==> src/rtl/fetch_debug_pkg.sv <==
// Shared definitions for the debug-unit fetch controller: FSM encoding,
// UART command bytes and the end-of-program marker.
// No logic; constants and types only.
package fetch_debug_pkg;

  typedef enum logic [2:0] {
    ST_LOAD      = 3'd0,
    ST_WAIT_MODE = 3'd1,
    ST_RUN       = 3'd2,
    ST_STEP_WAIT = 3'd3,
    ST_STEP_EXEC = 3'd4,
    ST_DONE      = 3'd5
  } state_t;

  localparam logic [7:0]  CMD_CONT = 8'h43;  // 'C'
  localparam logic [7:0]  CMD_STEP = 8'h53;  // 'S'
  localparam logic [7:0]  CMD_NEXT = 8'h4E;  // 'N'

  localparam logic [31:0] HALT_WORD_DEFAULT = 32'hFFFF_FFFF;

endpackage

==> src/rtl/fetch_debug_controller_byte_word_assembler.sv <==
// Packs four UART bytes big-endian into one 32-bit word.
// Latency: word/word_valid are combinational in the cycle of the 4th byte strobe.
// Backpressure: none; every rx_done strobe is consumed while enable is high.
module byte_word_assembler (
  input  logic        clk,
  input  logic        rst,
  input  logic [7:0]  rx_data,
  input  logic        rx_done,
  input  logic        enable,
  output logic [31:0] word,
  output logic        word_valid
);

  logic [1:0]  byte_idx;
  logic [23:0] partial;

  // Shift accepted bytes in from the bottom; the 2-bit index wraps 3->0 by itself
  always_ff @(posedge clk or posedge rst) begin
    if (rst) begin
      byte_idx <= 2'd0;
      partial  <= 24'd0;
    end else if (enable && rx_done) begin
      byte_idx <= byte_idx + 2'd1;
      partial  <= {partial[15:0], rx_data};
    end
  end

  // The completing byte is appended directly so the owner can register the word on this edge
  assign word       = {partial, rx_data};
  assign word_valid = enable && rx_done && (byte_idx == 2'd3);

endmodule

==> src/rtl/fetch_debug_controller.sv <==
// Loads a program over UART into instruction memory, then gates fetch (continuous or single-step) until HALT.
// Latency: write strobe/data registered on the edge that captures the 4th byte; stop_debug registered.
// Backpressure: none; UART bytes are accepted or ignored by state, never stalled.
module fetch_debug_controller
  import fetch_debug_pkg::*;
#(
  parameter int          MAX_INSTR = 256,
  parameter int          CNT_W     = 9,
  parameter logic [31:0] HALT_WORD = HALT_WORD_DEFAULT
) (
  input  logic             clk,
  input  logic             rst,
  input  logic [7:0]       rx_data,
  input  logic             rx_done,
  input  logic [31:0]      inInstruction,
  output logic             wr_instruction,
  output logic [31:0]      data_instruction,
  output logic             stop_debug,
  output logic [CNT_W-1:0] outLoadCount,
  output logic [2:0]       outState,
  output logic             outError
);

  state_t           state;
  logic [31:0]      asm_word;
  logic             asm_word_valid;
  logic             halt_seen;
  logic [CNT_W-1:0] next_count;

  byte_word_assembler u_asm (
    .clk       (clk),
    .rst       (rst),
    .rx_data   (rx_data),
    .rx_done   (rx_done),
    .enable    (state == ST_LOAD),
    .word      (asm_word),
    .word_valid(asm_word_valid)
  );

  assign halt_seen  = (inInstruction == HALT_WORD);
  assign next_count = outLoadCount + 1'b1;
  assign outState   = state;

  // Control FSM: program load, mode select, run/step gating of fetch, HALT freeze
  always_ff @(posedge clk or posedge rst) begin
    if (rst) begin
      state            <= ST_LOAD;
      wr_instruction   <= 1'b0;
      data_instruction <= 32'd0;
      stop_debug       <= 1'b1;
      outLoadCount     <= '0;
      outError         <= 1'b0;
    end else begin
      wr_instruction <= 1'b0;
      case (state)
        ST_LOAD: begin
          if (asm_word_valid) begin
            wr_instruction   <= 1'b1;
            data_instruction <= asm_word;
            outLoadCount     <= next_count;
            // HALT word is still written so the pipeline can detect it later
            if (asm_word == HALT_WORD) begin
              state <= ST_WAIT_MODE;
            end else if (next_count == CNT_W'(MAX_INSTR)) begin
              outError <= 1'b1;
              state    <= ST_WAIT_MODE;
            end
          end
        end
        ST_WAIT_MODE: begin
          if (rx_done && rx_data == CMD_CONT) begin
            state      <= ST_RUN;
            stop_debug <= 1'b0;
          end else if (rx_done && rx_data == CMD_STEP) begin
            state <= ST_STEP_WAIT;
          end
        end
        ST_RUN: begin
          if (halt_seen) begin
            state      <= ST_DONE;
            stop_debug <= 1'b1;
          end
        end
        ST_STEP_WAIT: begin
          // HALT wins over a simultaneous step request
          if (halt_seen) begin
            state <= ST_DONE;
          end else if (rx_done && rx_data == CMD_NEXT) begin
            state      <= ST_STEP_EXEC;
            stop_debug <= 1'b0;
          end
        end
        ST_STEP_EXEC: begin
          // Release lasts exactly one clock
          stop_debug <= 1'b1;
          state      <= halt_seen ? ST_DONE : ST_STEP_WAIT;
        end
        ST_DONE: begin
          stop_debug <= 1'b1;
        end
        default: begin
          state      <= ST_DONE;
          stop_debug <= 1'b1;
        end
      endcase
    end
  end

endmodule

==> config.mk <==
export PLATFORM = ihp-sg13g2
export DESIGN_NAME = fetch_debug_controller
export DESIGN_NICKNAME = d
export VERILOG_FILES = /design/src/rtl/fetch_debug_pkg.sv /design/src/rtl/fetch_debug_controller_byte_word_assembler.sv /design/src/rtl/fetch_debug_controller.sv
export SDC_FILE = /design/constraint.sdc
export NUM_CORES = 1
export LEC_CHECK = 0
export ABC_AREA = 1
export BUFFER_PORTS_ARGS = -buffer_cell sg13g2_buf_2
export CELL_PAD_IN_SITES_DETAIL_PLACEMENT = 1
export CELL_PAD_IN_SITES_GLOBAL_PLACEMENT = 2
export CORE_ASPECT_RATIO = 0.75
export CORE_MARGIN = 35
export CORE_UTILIZATION = 35
export DETAILED_ROUTE_END_ITERATION = 16
export HOLD_SLACK_MARGIN = 0.05
export PLACE_DENSITY = 0.87
export SLEW_MARGIN = 15
export SYNTH_ARGS = -nofsm -noshare
export SYNTH_HDL_FRONTEND = slang
export SYNTH_SLANG_ARGS = --single-unit
==> constraint.sdc <==
create_clock -name clk -period 2.3 [get_ports clk]
set_clock_uncertainty 0.1 [all_clocks]
set_input_delay 0.115 -clock clk [delete_from_list [all_inputs] [get_ports clk]]
set_output_delay 0.115 -clock clk [all_outputs]
set_load 0.005 [all_outputs]
==> results.yml, run 1 <==
pwr:
  leakage_nw: 549
  power_density_nw_per_um2: 642
  peakVddDrop_uv: 16100
cells_and_area:
  filler_cells_inserted: 1115
  layout_area_overhead_pct: 31.5
  final_nets: 523
  final_design_area_no_fill_um2: 7790
  fin_cells: 485
  final_cell_mix: "sg13g2_nand2_1, sg13g2_buf_2, sg13g2_dfrbpq_1, sg13g2_nor2_1, sg13g2_inv_1"
  drive_above_1_share_pct: 22.7
  final_common_cell: "sg13g2_nand2_1"
  number_of_antenna_diodes: 0
critical_path:
  worstSetupEndpointType: "flip-flop"
  crit_path_max_incr_delay_ns: 0.22
  critical_path.max_fanout: 8
  arrival_time_of_the_worst_setup_path_ns: 1.85
  timing.critical_path.required_ns: 2.34
  cp_slowest_cell: "sg13g2_dfrbpq_1"
  crit_chain: "buf_1, nor2_2, nand3_1, buf_1, buf_1, buf_1, buf_1, buf_1, nand2_1, o21ai_1"
  ff2ff_path_depth: 10
  worst-setup-path-type: "reg2reg"
  crit_buf_inv: 6
  r2r-start: "outState[2]$_DFFE_PP0P_"
  ff2ff_setup_slack_ns: 0.50
  worst_setup_path_start_kind: "flip-flop"
  cp_num_cells: 10
  timing.critical_path.max_delay_family: "buffers and inverters"
  critical_path.reg2reg.endpoint: "u_asm.partial[14]$_DFFE_PP0P_"
  worst_path_most_repeated_cell: "sg13g2_buf_1"
route:
  first_pass_iters: 4
  detailedRoute.firstIterationViolations: 79
  detail_route.vias_per_cell: 5.48
  postRouteWirelength_mm: 14.4
  ant_nets: 0
  vias: 2659
  drt_drc_violations_left: 0
  wl_per_cell_um: 29.6
clock_tree:
  clock-sinks: 73
  post_cts_resized: 0
  cts_made_buffers: 17
  cts-root-to-sink-buffers: 2
  clk-insertion-delay-late_ns: 0.30
  htree_levels: 4
  clock_transition_at_path_regs_ns: 0.03
  cts.root.buffer_cell: "sg13g2_buf_8"
  tritoncts: "done"
synthesis:
  yosysUniqueCellTypes: 19
  synthesis_warnings: 1
  post_synth_xor_area_fraction_pct: 1.22
  synthSimpleGateAreaFrac_pct: 21.9
  synthCells: 346
  synthesis.area_per_instance_um2: 17.1
  synthMuxAreaShare_pct: 6.43
  synth_seq_area_share_pct: 60.3
  mappedNetlistNets: 389
  synth-compound-area-share_pct: 6.49
  synth.cell_area_um2: 5930
  synth_comb_area_leader: "simple AND/OR/NAND/NOR gates"
  synth-seq-cells: 73
global_routing:
  groute.layer.metal3.usage_pct: 8.23
  global_route.peak_usage_layer: "Metal2"
  via_count_of_the_first_global_routing_pass: 3003
  use_metal4_pct: 0
  grt_start_max_net_pins: 17
  grt_use_total_pct: 4.87
  globalRoutemetal2Util_pct: 11.5
  initial_antenna_violation_count: 0
  grt_overflow: 0
  wire_length_of_the_first_global_routing_pass_mm: 21.9
worst_hold_path:
  holdCritPathClass: "in2reg"
  hold_path.startpoint: "rx_done"
  timing.hold.worst_endpoint: "outLoadCount[5]$_DFFE_PP0P_"
  hold_depth: 4
timing:
  fmax_mhz: 555
  timing.slew.headroom_pct: 90.1
  fin_setup_tns_ns: 0
  rsz0062_at_grt: "no"
  number_of_max_fanout_violations_in_the_final_report: 1
  tightest_pin_transition_ns: 0.248
  postLayoutSetupSlackWorst_ns: 0.499
  timing.final.crit_share_pct: 78.3
  setup_viol_count_final: 0
  final-hold-violation-count: 0
  period_minus_ws_final_ns: 1.80
  maxSlewViolCount: 0
outcome:
  violations: "max-fanout violations"
  run_status: "complete, but fails checks"
floorplanning:
  pin_count: 90
  design.core.area_um2: 16400
  floorplan.die.height_um: 183
  fp.dieArea_um2: 40200
  rows: 29
  start_util_pct: 36.1
  fp.dieW_um: 220
  nWellTaps: 0
placed_design:
  detailed_place.area_um2: 6860
  dp_hpwl_mm: 11.6
  detailedPlace.worstSlack_ns: 0.569
  placed_cells: 452
  place.port_buffers: 89
  gp_congestion: 0.518
job:
  timing.max_cap.violations: 0
[routing by layer]
metal	part of all wire, %	vias up	routed length [um]
Metal5	0	-	0
Metal4	0.13	0	18
Metal3	45	8	6520
Metal2	55	1204	7840
Metal1	-	1447	-
[timing repair]
| action | 4_1_cts | 5_1_grt |
|---|---|---|
| endpoints found under the hold margin | 18 | 0 |
| hold buffers | 9 | 0 |
| setup buffers | 0 | 0 |
[worst max path at each step]
| stage | start | to | slack (ns) |
|---|---|---|---|
| 6_report | outState[2]$_DFFE_PP0P_ | u_asm.partial[14]$_DFFE_PP0P_ | 0.50 |
| 3_5_place_dp | outState[2]$_DFFE_PP0P_ | u_asm.partial[14]$_DFFE_PP0P_ | 0.57 |
| 3_3_place_gp | outState[2]$_DFFE_PP0P_ | u_asm.partial[14]$_DFFE_PP0P_ | 0.71 |
| 2_1_floorplan | rst | data_instruction[0]$_DFFE_PP0P_ | 0.61 |
| 4_1_cts | outState[2]$_DFFE_PP0P_ | u_asm.partial[14]$_DFFE_PP0P_ | 0.52 |
| 5_1_grt | outState[2]$_DFFE_PP0P_ | u_asm.partial[14]$_DFFE_PP0P_ | 0.38 |
[metrics by stage]
step / utilization, % / power, W / hold slack, ns
6_report: 47.5 / 0.00500 / 0.0703
5_1_grt: 47.5 / 0.00526 / 0.0648
4_1_cts: 47.5 / 0.00508 / 0.0514
3_5_place_dp: 41.8 / 0.00355 / 0.184
3_3_place_gp: 41.8 / 0.00353 / 0.172
2_1_floorplan: - / 0.00308 / 0.129
[synth_stat cells, drive strengths merged]
cell,number,area share [%]
o21ai,29,4.4
nor3,7,1.2
mux2,21,6.4
xor2,1,0.24
inv,25,2.3
a21o,1,0.21
nand3,12,1.8
a21oi,12,1.8
xnor2,4,0.98
nand3b,1,0.21
dfrbpq,73,60
nor2b,6,0.92
nand2b,1,0.15
and2,1,0.15
nor2,46,5.8
nand2,95,12
buf,11,1.3
[final cells by class]
type                            instances  area, um2  share of cell area (%)
Clock buffer                           17        749                    9.62
Timing Repair Buffer                  126       1160                    14.9
Inverter                               25        136                    1.75
Clock inverter                          7       38.1                   0.489
Sequential cell                        73       3580                    45.9
Multi-Input combinational cell        237       2130                    27.4
[tightest hold or removal path, stage by stage]
cell and delay (ns):
sg13g2_buf_2 0.08, sg13g2_nand3_1 0.10, sg13g2_nor2_1 0.07, sg13g2_a21oi_1 0.04
[power breakdown]
| part | switching (W) | internal (W) |
|---|---|---|
| Combinational | 0.000463 | 0.000443 |
| Sequential | 0.000214 | 0.00240 |
| Clock | 0.000431 | 0.00105 |
| Total | 0.00111 | 0.00389 |
[cells by family (layout without fill, tap and decap cells)]
logic type / count (synthesis) / after routing
xor gates and xnor gates: 5 / 5
DFF: 73 / 73
AOI/OAI and AO/OA: 42 / 42
muxes: 21 / 21
and+or+nand+nor: 169 / 169
buffers and inverters: 36 / 175
[state kept, by name, indices dropped and copies added (netlist names)]
register          flops
data_instruction     32
u_asm.partial        24
outLoadCount          9
outState              3
u_asm.byte_idx        2
outError              1
stop_debug            1
wr_instruction        1
Power figures use the tool's default switching activity.
==> inputs of run 2 (changes only) <==
--- a/config.mk
+++ b/config.mk
@@ -5,16 +5,16 @@
 export SDC_FILE = /design/constraint.sdc
 export NUM_CORES = 1
 export LEC_CHECK = 0
-export ABC_AREA = 1
+export ABC_AREA = 0
 export BUFFER_PORTS_ARGS = -buffer_cell sg13g2_buf_2
 export CELL_PAD_IN_SITES_DETAIL_PLACEMENT = 1
 export CELL_PAD_IN_SITES_GLOBAL_PLACEMENT = 2
 export CORE_ASPECT_RATIO = 0.75
 export CORE_MARGIN = 35
-export CORE_UTILIZATION = 35
+export CORE_UTILIZATION = 33
 export DETAILED_ROUTE_END_ITERATION = 16
 export HOLD_SLACK_MARGIN = 0.05
-export PLACE_DENSITY = 0.87
+export PLACE_DENSITY = 0.81
 export SLEW_MARGIN = 15
 export SYNTH_ARGS = -nofsm -noshare
 export SYNTH_HDL_FRONTEND = slang
==> constraint.sdc (replaced) <==
create_clock -name clk -period 1.45 [get_ports clk]
set_clock_uncertainty 0.1 [all_clocks]
set_input_delay 0.0725 -clock clk [delete_from_list [all_inputs] [get_ports clk]]
set_output_delay 0.0725 -clock clk [all_outputs]
set_load 0.005 [all_outputs]
==> results.yml, run 2 <==
outcome:
  run_status: "complete, but fails checks"
  violations: "max-fanout violations"
synthesis:
  synth_top_area_share_pct: 63.2
  synth_seq_area_share_pct: 63.2
  synthesis_warnings: 1
  yosysUniqueCellTypes: 26
  synth.cells.most_frequent: "sg13g2_dfrbpq_1, sg13g2_mux2_1, sg13g2_nand4_1"
  synth_ff_type: "sg13g2_dfrbpq_1"
  synth.cell_area_um2: 5660
  post-synth-top-area-cell: "sg13g2_dfrbpq_1"
  synthCells: 235
  mappedNetlistNets: 278
  synthesis.area_per_instance_um2: 24.1
  synth-seq-cells: 73
  yosys-top-cells-area: "sg13g2_dfrbpq_1, sg13g2_mux2_1, sg13g2_nand4_1, sg13g2_xnor2_1, sg13g2_nor4_1"
  post-synth-top-count-cell: "sg13g2_dfrbpq_1"
pwr:
  power.switching_fraction_pct: 19.6
  power_density_nw_per_um2: 986
  p_total_w: 0.00779
  power.share.sequential_pct: 53.8
  leakage_nw: 574
  peakVddDrop_uv: 9090
  switching_power_w: 0.00153
  power_share_of_the_clock_group_pct: 30.0
  share_comb_of_total_power_pct: 16.2
  cellInternalPower_w: 0.00626
critical_path:
  worst_setup_path_start_kind: "input pin"
  critical_path.max_fanout: 8
  cp_slowest_cell: "sg13g2_dlygate4sd3_1"
  crit_chain: "dlygate4sd3_1, buf_2, nand3_1, nor4_2, buf_8, buf_1, mux2_1"
  worst-setup-path-type: "in2reg"
  timing.critical_path.max_delay_family: "buffers and inverters"
  crit_path_max_incr_delay_ns: 0.35
  timing.critical_path.required_ns: 1.52
  crit_buf_inv: 4
  arrival_time_of_the_worst_setup_path_ns: 1.41
  worstSetupEndpointType: "flip-flop"
timing:
  timing.final.crit_share_pct: 92.0
  maxSlewViolCount: 0
  period_minus_ws_final_ns: 1.33
  tightest_pin_transition_ns: 0.296
  worst_hold_slack_ns: 0.0746
  final-hold-violation-count: 0
  timing.slew.headroom_pct: 88.2
  postLayoutSetupSlackWorst_ns: 0.116
  rsz0062_at_grt: "no"
  number_of_max_fanout_violations_in_the_final_report: 1
  fmax_mhz: 750
  setup_viol_count_final: 0
  fin_setup_tns_ns: 0
route:
  ant_nets: 0
  postRouteWirelength_mm: 14.5
  detailedRoute.firstIterationViolations: 86
  vias: 2381
  wl_per_cell_um: 36.5
  detail_route.vias_per_cell: 6.01
  first_pass_iters: 4
  drt_drc_violations_left: 0
floorplanning:
  rows: 29
  fp.dieW_um: 221
  nWellTaps: 0
  design.core.area_um2: 16500
  start_util_pct: 34.3
  floorplan.die.height_um: 183
  fp.dieArea_um2: 40600
  pin_count: 90
clock_tree:
  tritoncts: "done"
  htree_levels: 4
  cts-root-to-sink-buffers: 2
  clock_transition_at_path_regs_ns: 0.03
  clk-insertion-delay-late_ns: 0.29
  clock-sinks: 73
  cts.root.buffer_cell: "sg13g2_buf_8"
  cts_made_buffers: 17
cells_and_area:
  number_of_antenna_diodes: 0
  filler_cells_inserted: 1028
  layout_area_overhead_pct: 39.5
  final_common_cell: "sg13g2_buf_2"
  top_register: "data_instruction"
  final_nets: 434
  layout_top_registers: "data_instruction x32, u_asm.partial x24, outLoadCount x9"
  drive_above_1_share_pct: 30.3
  final_cell_mix: "sg13g2_buf_2, sg13g2_dfrbpq_1, sg13g2_mux2_1, sg13g2_dlygate4sd3_1, sg13g2_nand4_1"
  largest_register_ffs: 32
global_routing:
  grt_use_total_pct: 4.80
  wire_length_of_the_first_global_routing_pass_mm: 21.1
  grt_start_max_net_pins: 17
  grt_overflow: 0
  initial_antenna_violation_count: 0
  via_count_of_the_first_global_routing_pass: 2682
placed_design:
  detailedPlace.worstSlack_ns: 0.133
  place.port_buffers: 89
  gp_congestion: 0.599
  dp_hpwl_mm: 11.0
worst_hold_path:
  holdCritPathClass: "in2reg"
job:
  timing.max_cap.violations: 0
## run 2: changes by cell type after synthesis, moves of 5 or more
| cell | previous run | this run |
|---|---|---|
| sg13g2_mux2_1 | 21 | 55 |
| sg13g2_a21oi_1 | 12 | 1 |
| sg13g2_buf_1 | 11 | 0 |
| sg13g2_buf_2 | 0 | 6 |
| sg13g2_o21ai_1 | 29 | 5 |
| sg13g2_nand4_1 | 0 | 21 |
| sg13g2_nor2b_1 | 6 | 1 |
| sg13g2_inv_1 | 25 | 9 |
| sg13g2_nor2_1 | 44 | 8 |
| sg13g2_nor4_1 | 0 | 8 |
| sg13g2_nand2_1 | 95 | 11 |
## run 2: tightest hold or removal path, cell delays in order
cell	delay (ns)
sg13g2_buf_2	0.06
sg13g2_nand4_1	0.06
sg13g2_nor4_2	0.04
sg13g2_nand3_1	0.06
sg13g2_buf_1	0.08
sg13g2_a22oi_1	0.05
## run 2: cells by family after synthesis
logic type      count (synthesis)  synth area share, %
buf+inv                        16                 2.24
simple gates                   69                 12.1
xor+xnor                       11                 2.82
flops                          73                 63.2
compound gates                 11                 1.99
mux                            55                 17.6
## run 2: area by class of cell
type / instances / area, um2 / share of cell area (%)
clock inverter: 7 / 38.1 / 0.483
timing repair buffer: 144 / 1510 / 19.1
inverter: 9 / 50.8 / 0.644
multi-input combinational: 146 / 1970 / 25.0
sequential: 73 / 3580 / 45.3
clock buffer: 17 / 749 / 9.49
## run 2: path summary, 6_finish.rpt
check	to	slack (ns)	startpoint	cells after the start
min reg2reg	u_asm.byte_idx[1]$_DFFE_PP0P_	0.19	u_asm.byte_idx[1]$_DFFE_PP0P_	1
max in group asynchronous	u_asm.partial[5]$_DFFE_PP0P_	0.50	rst	5
min	outState[2]$_DFFE_PP0P_	0.07	inInstruction[20]	6
min in group asynchronous	u_asm.partial[16]$_DFFE_PP0P_	0.31	rst	3
max reg2reg	data_instruction[1]$_DFFE_PP0P_	0.14	u_asm.byte_idx[0]$_DFFE_PP0P_	5
max	data_instruction[1]$_DFFE_PP0P_	0.12	rx_done	7
## run 2: repair_timing
| item | 4_1_cts | 5_1_grt |
|---|---|---|
| setup buffers | 0 | 1 |
| setup endpoints to repair | 0 | 4 |
| gates resized for setup | 0 | 3 |
| hold buffers | 32 | 0 |
| hold endpoints to repair | 24 | 0 |
## run 2: per-stage QoR
step                      utilization (%)  cell area (um2)  cells
after CTS                            48.0             7930    399
final                                47.8             7890    396
after floorplan                         -             5660    235
after detailed placement             40.1             6620    343
after global placement               40.1             6620    343
after global routing                 47.8             7890    396
## run 2: per-layer routing
metal	global-route usage (%)	wire (um)	vias up
Metal3	9.24	7700	44
Metal1	-	-	1241
Metal5	0	0	-
Metal2	9.95	6500	1096
Metal4	0.0426	259	0
## run 2: power by group through the flow
stage / clock (W) / combinational, W / sequential [W]
floorplan: 0 / 0.000677 / 0.00410
global placement: 0 / 0.00123 / 0.00421
detailed placement: 0 / 0.00126 / 0.00422
CTS: 0.00237 / 0.00131 / 0.00421
global route: 0.00245 / 0.00140 / 0.00427
finish: 0.00233 / 0.00126 / 0.00419
==> inputs of run 3 (changes only) <==
--- a/config.mk
+++ b/config.mk
@@ -12,9 +12,11 @@
 export CORE_ASPECT_RATIO = 0.75
 export CORE_MARGIN = 35
 export CORE_UTILIZATION = 33
+export CTS_CLUSTER_SIZE = 5
 export DETAILED_ROUTE_END_ITERATION = 16
 export HOLD_SLACK_MARGIN = 0.05
 export PLACE_DENSITY = 0.81
+export REMOVE_ABC_BUFFERS = 1
 export SLEW_MARGIN = 15
 export SYNTH_ARGS = -nofsm -noshare
 export SYNTH_HDL_FRONTEND = slang
==> results.yml, run 3 (same netlist as run 2, synthesis figures left out) <==
floorplanning:
  fp.dieW_um: 221
  floorplan.die.height_um: 183
  fp.dieArea_um2: 40600
  rows: 29
  start_util_pct: 34.3
  pin_count: 90
  design.core.area_um2: 16500
  nWellTaps: 0
cells_and_area:
  largest_register_ffs: 32
  top_register: "data_instruction"
  drive_above_1_share_pct: 29.8
  final_nets: 431
  layout_area_overhead_pct: 38.5
  multi_input_comb_area_um2: 1970
  layout_top_registers: "data_instruction x32, u_asm.partial x24, outLoadCount x9"
  fin_cells: 393
  final_design_area_no_fill_um2: 7840
  final_common_cell: "sg13g2_buf_2"
  final_cell_mix: "sg13g2_buf_2, sg13g2_dfrbpq_1, sg13g2_mux2_1, sg13g2_dlygate4sd3_1, sg13g2_nand4_1"
  layout.area.seq_um2: 3580
  filler_cells_inserted: 1020
  number_of_antenna_diodes: 0
critical_path:
  r2r-start: "u_asm.byte_idx[0]$_DFFE_PP0P_"
  critical_path.max_fanout: 2
  worst_setup_path_start_kind: "input pin"
  ff2ff_path_depth: 5
  critical_path.reg2reg.endpoint: "data_instruction[11]$_DFFE_PP0P_"
  arrival_time_of_the_worst_setup_path_ns: 1.44
  timing.critical_path.required_ns: 1.52
  cp-startpoint: "inInstruction[13]"
  worst-setup-path-type: "in2reg"
  ff2ff_setup_slack_ns: 0.14
  worstSetupEndpointType: "flip-flop"
pwr:
  switching_power_w: 0.00151
  p_total_w: 0.00774
  leakage_nw: 578
  power.share.sequential_pct: 53.9
  share_comb_of_total_power_pct: 15.8
  power_density_nw_per_um2: 987
  peakVddDrop_uv: 9190
  power_share_of_the_clock_group_pct: 30.3
  cellInternalPower_w: 0.00623
  power.switching_fraction_pct: 19.5
worst_hold_path:
  timing.hold.worst_endpoint: "stop_debug$_DFFE_PP1P_"
  hold_depth: 6
  holdCritPathClass: "in2reg"
  hold_path.startpoint: "inInstruction[21]"
clock_tree:
  cts.root.buffer_cell: "sg13g2_buf_8"
  tritoncts: "done"
  clock-sinks: 73
  cts-root-to-sink-buffers: 2
  clk-insertion-delay-late_ns: 0.29
  cts_made_buffers: 17
  htree_levels: 4
  clock_transition_at_path_regs_ns: 0.03
outcome:
  violations: "max-fanout violations"
  run_status: "complete, but fails checks"
global_routing:
  grt_start_max_net_pins: 17
  grt_overflow: 0
  initial_antenna_violation_count: 0
  wire_length_of_the_first_global_routing_pass_mm: 20.3
  via_count_of_the_first_global_routing_pass: 2688
  grt_use_total_pct: 4.56
placed_design:
  gp_congestion: 0.540
  detailed_place.area_um2: 6600
  place.port_buffers: 89
  placed_cells: 342
  detailedPlace.worstSlack_ns: 0.122
  dp_hpwl_mm: 10.9
route:
  first_pass_iters: 4
  postRouteWirelength_mm: 13.6
  drt-metal2-wl_mm: 7.12
  wl_per_cell_um: 34.6
  ant_nets: 0
  vias: 2299
  detail_route.vias_per_cell: 5.85
  route.metal4.wl_um: 22
  drt_drc_violations_left: 0
  top_layer_used: "Metal4"
  detailedRoute.firstIterationViolations: 75
  wl_metal3_mm: 6.46
timing:
  final-hold-violation-count: 0
  rsz0062_at_grt: "no"
  timing.final.crit_share_pct: 94.6
  timing.slew.headroom_pct: 90.5
  number_of_max_fanout_violations_in_the_final_report: 1
  fin_setup_tns_ns: 0
  postLayoutSetupSlackWorst_ns: 0.0778
  period_minus_ws_final_ns: 1.37
  fmax_mhz: 729
  tightest_pin_transition_ns: 0.238
  maxSlewViolCount: 0
  setup_viol_count_final: 0
job:
  timing.max_cap.violations: 0
-- run 3: routing by layer --
metal / global-route usage [%] / up-vias
Metal5: 0 / -
Metal4: 0 / 0
Metal3: 7.84 / 7
Metal2: 10.7 / 1058
Metal1: - / 1234
-- run 3: worst max path at each step --
stage,end,slack [ns],cells past startpoint
floorplan,outError$_DFFE_PP0P_,-0.85,5
global placement,data_instruction[4]$_DFFE_PP0P_,0.17,5
detailed placement,data_instruction[5]$_DFFE_PP0P_,0.12,5
CTS,outState[2]$_DFFE_PP0P_,0.04,8
global route,outState[1]$_DFFE_PP0P_,0.002,8
finish,outState[1]$_DFFE_PP0P_,0.08,8
-- run 3: timing repair --
item,in CTS,in global routing
hold buffers,26,0
endpoints found under the setup margin,0,4
resized for setup,0,3
hold endpoints to repair,23,0
setup buffers,0,1
-- run 3: power by group through the flow --
stage / Clock [W] / Combinational (W) / Sequential (W)
after floorplan: 0 / 0.000683 / 0.00410
after global placement: 0 / 0.00120 / 0.00420
after detailed placement: 0 / 0.00123 / 0.00421
after CTS: 0.00238 / 0.00128 / 0.00420
after global routing: 0.00245 / 0.00137 / 0.00426
final: 0.00234 / 0.00122 / 0.00417
-- run 3: worst max-delay path: stages --
cell and delay, ns:
sg13g2_dlygate4sd3_1 0.36, sg13g2_buf_2 0.08, sg13g2_nand4_1 0.08, sg13g2_dlygate4sd3_1 0.41, sg13g2_nor4_2 0.14, sg13g2_nand3_1 0.12, sg13g2_a22oi_1 0.11, sg13g2_o21ai_1 0.07
-- run 3: cell type report --
cell class,instances,share of cell area (%)
timing repair buffer,141,18.5
sequential,73,45.6
inverter,9,0.625
clock inverter,7,0.486
clock buffer,17,9.56
multi-input combinational,146,25.2
-- run 3: stage by stage --
stage	util [%]	hold WS [ns]
global route	47.4	0.141
global placement	40.0	0.174
CTS	47.3	0.0831
floorplan	-	0.0951
detailed placement	40.0	0.187
finish	47.4	0.0836
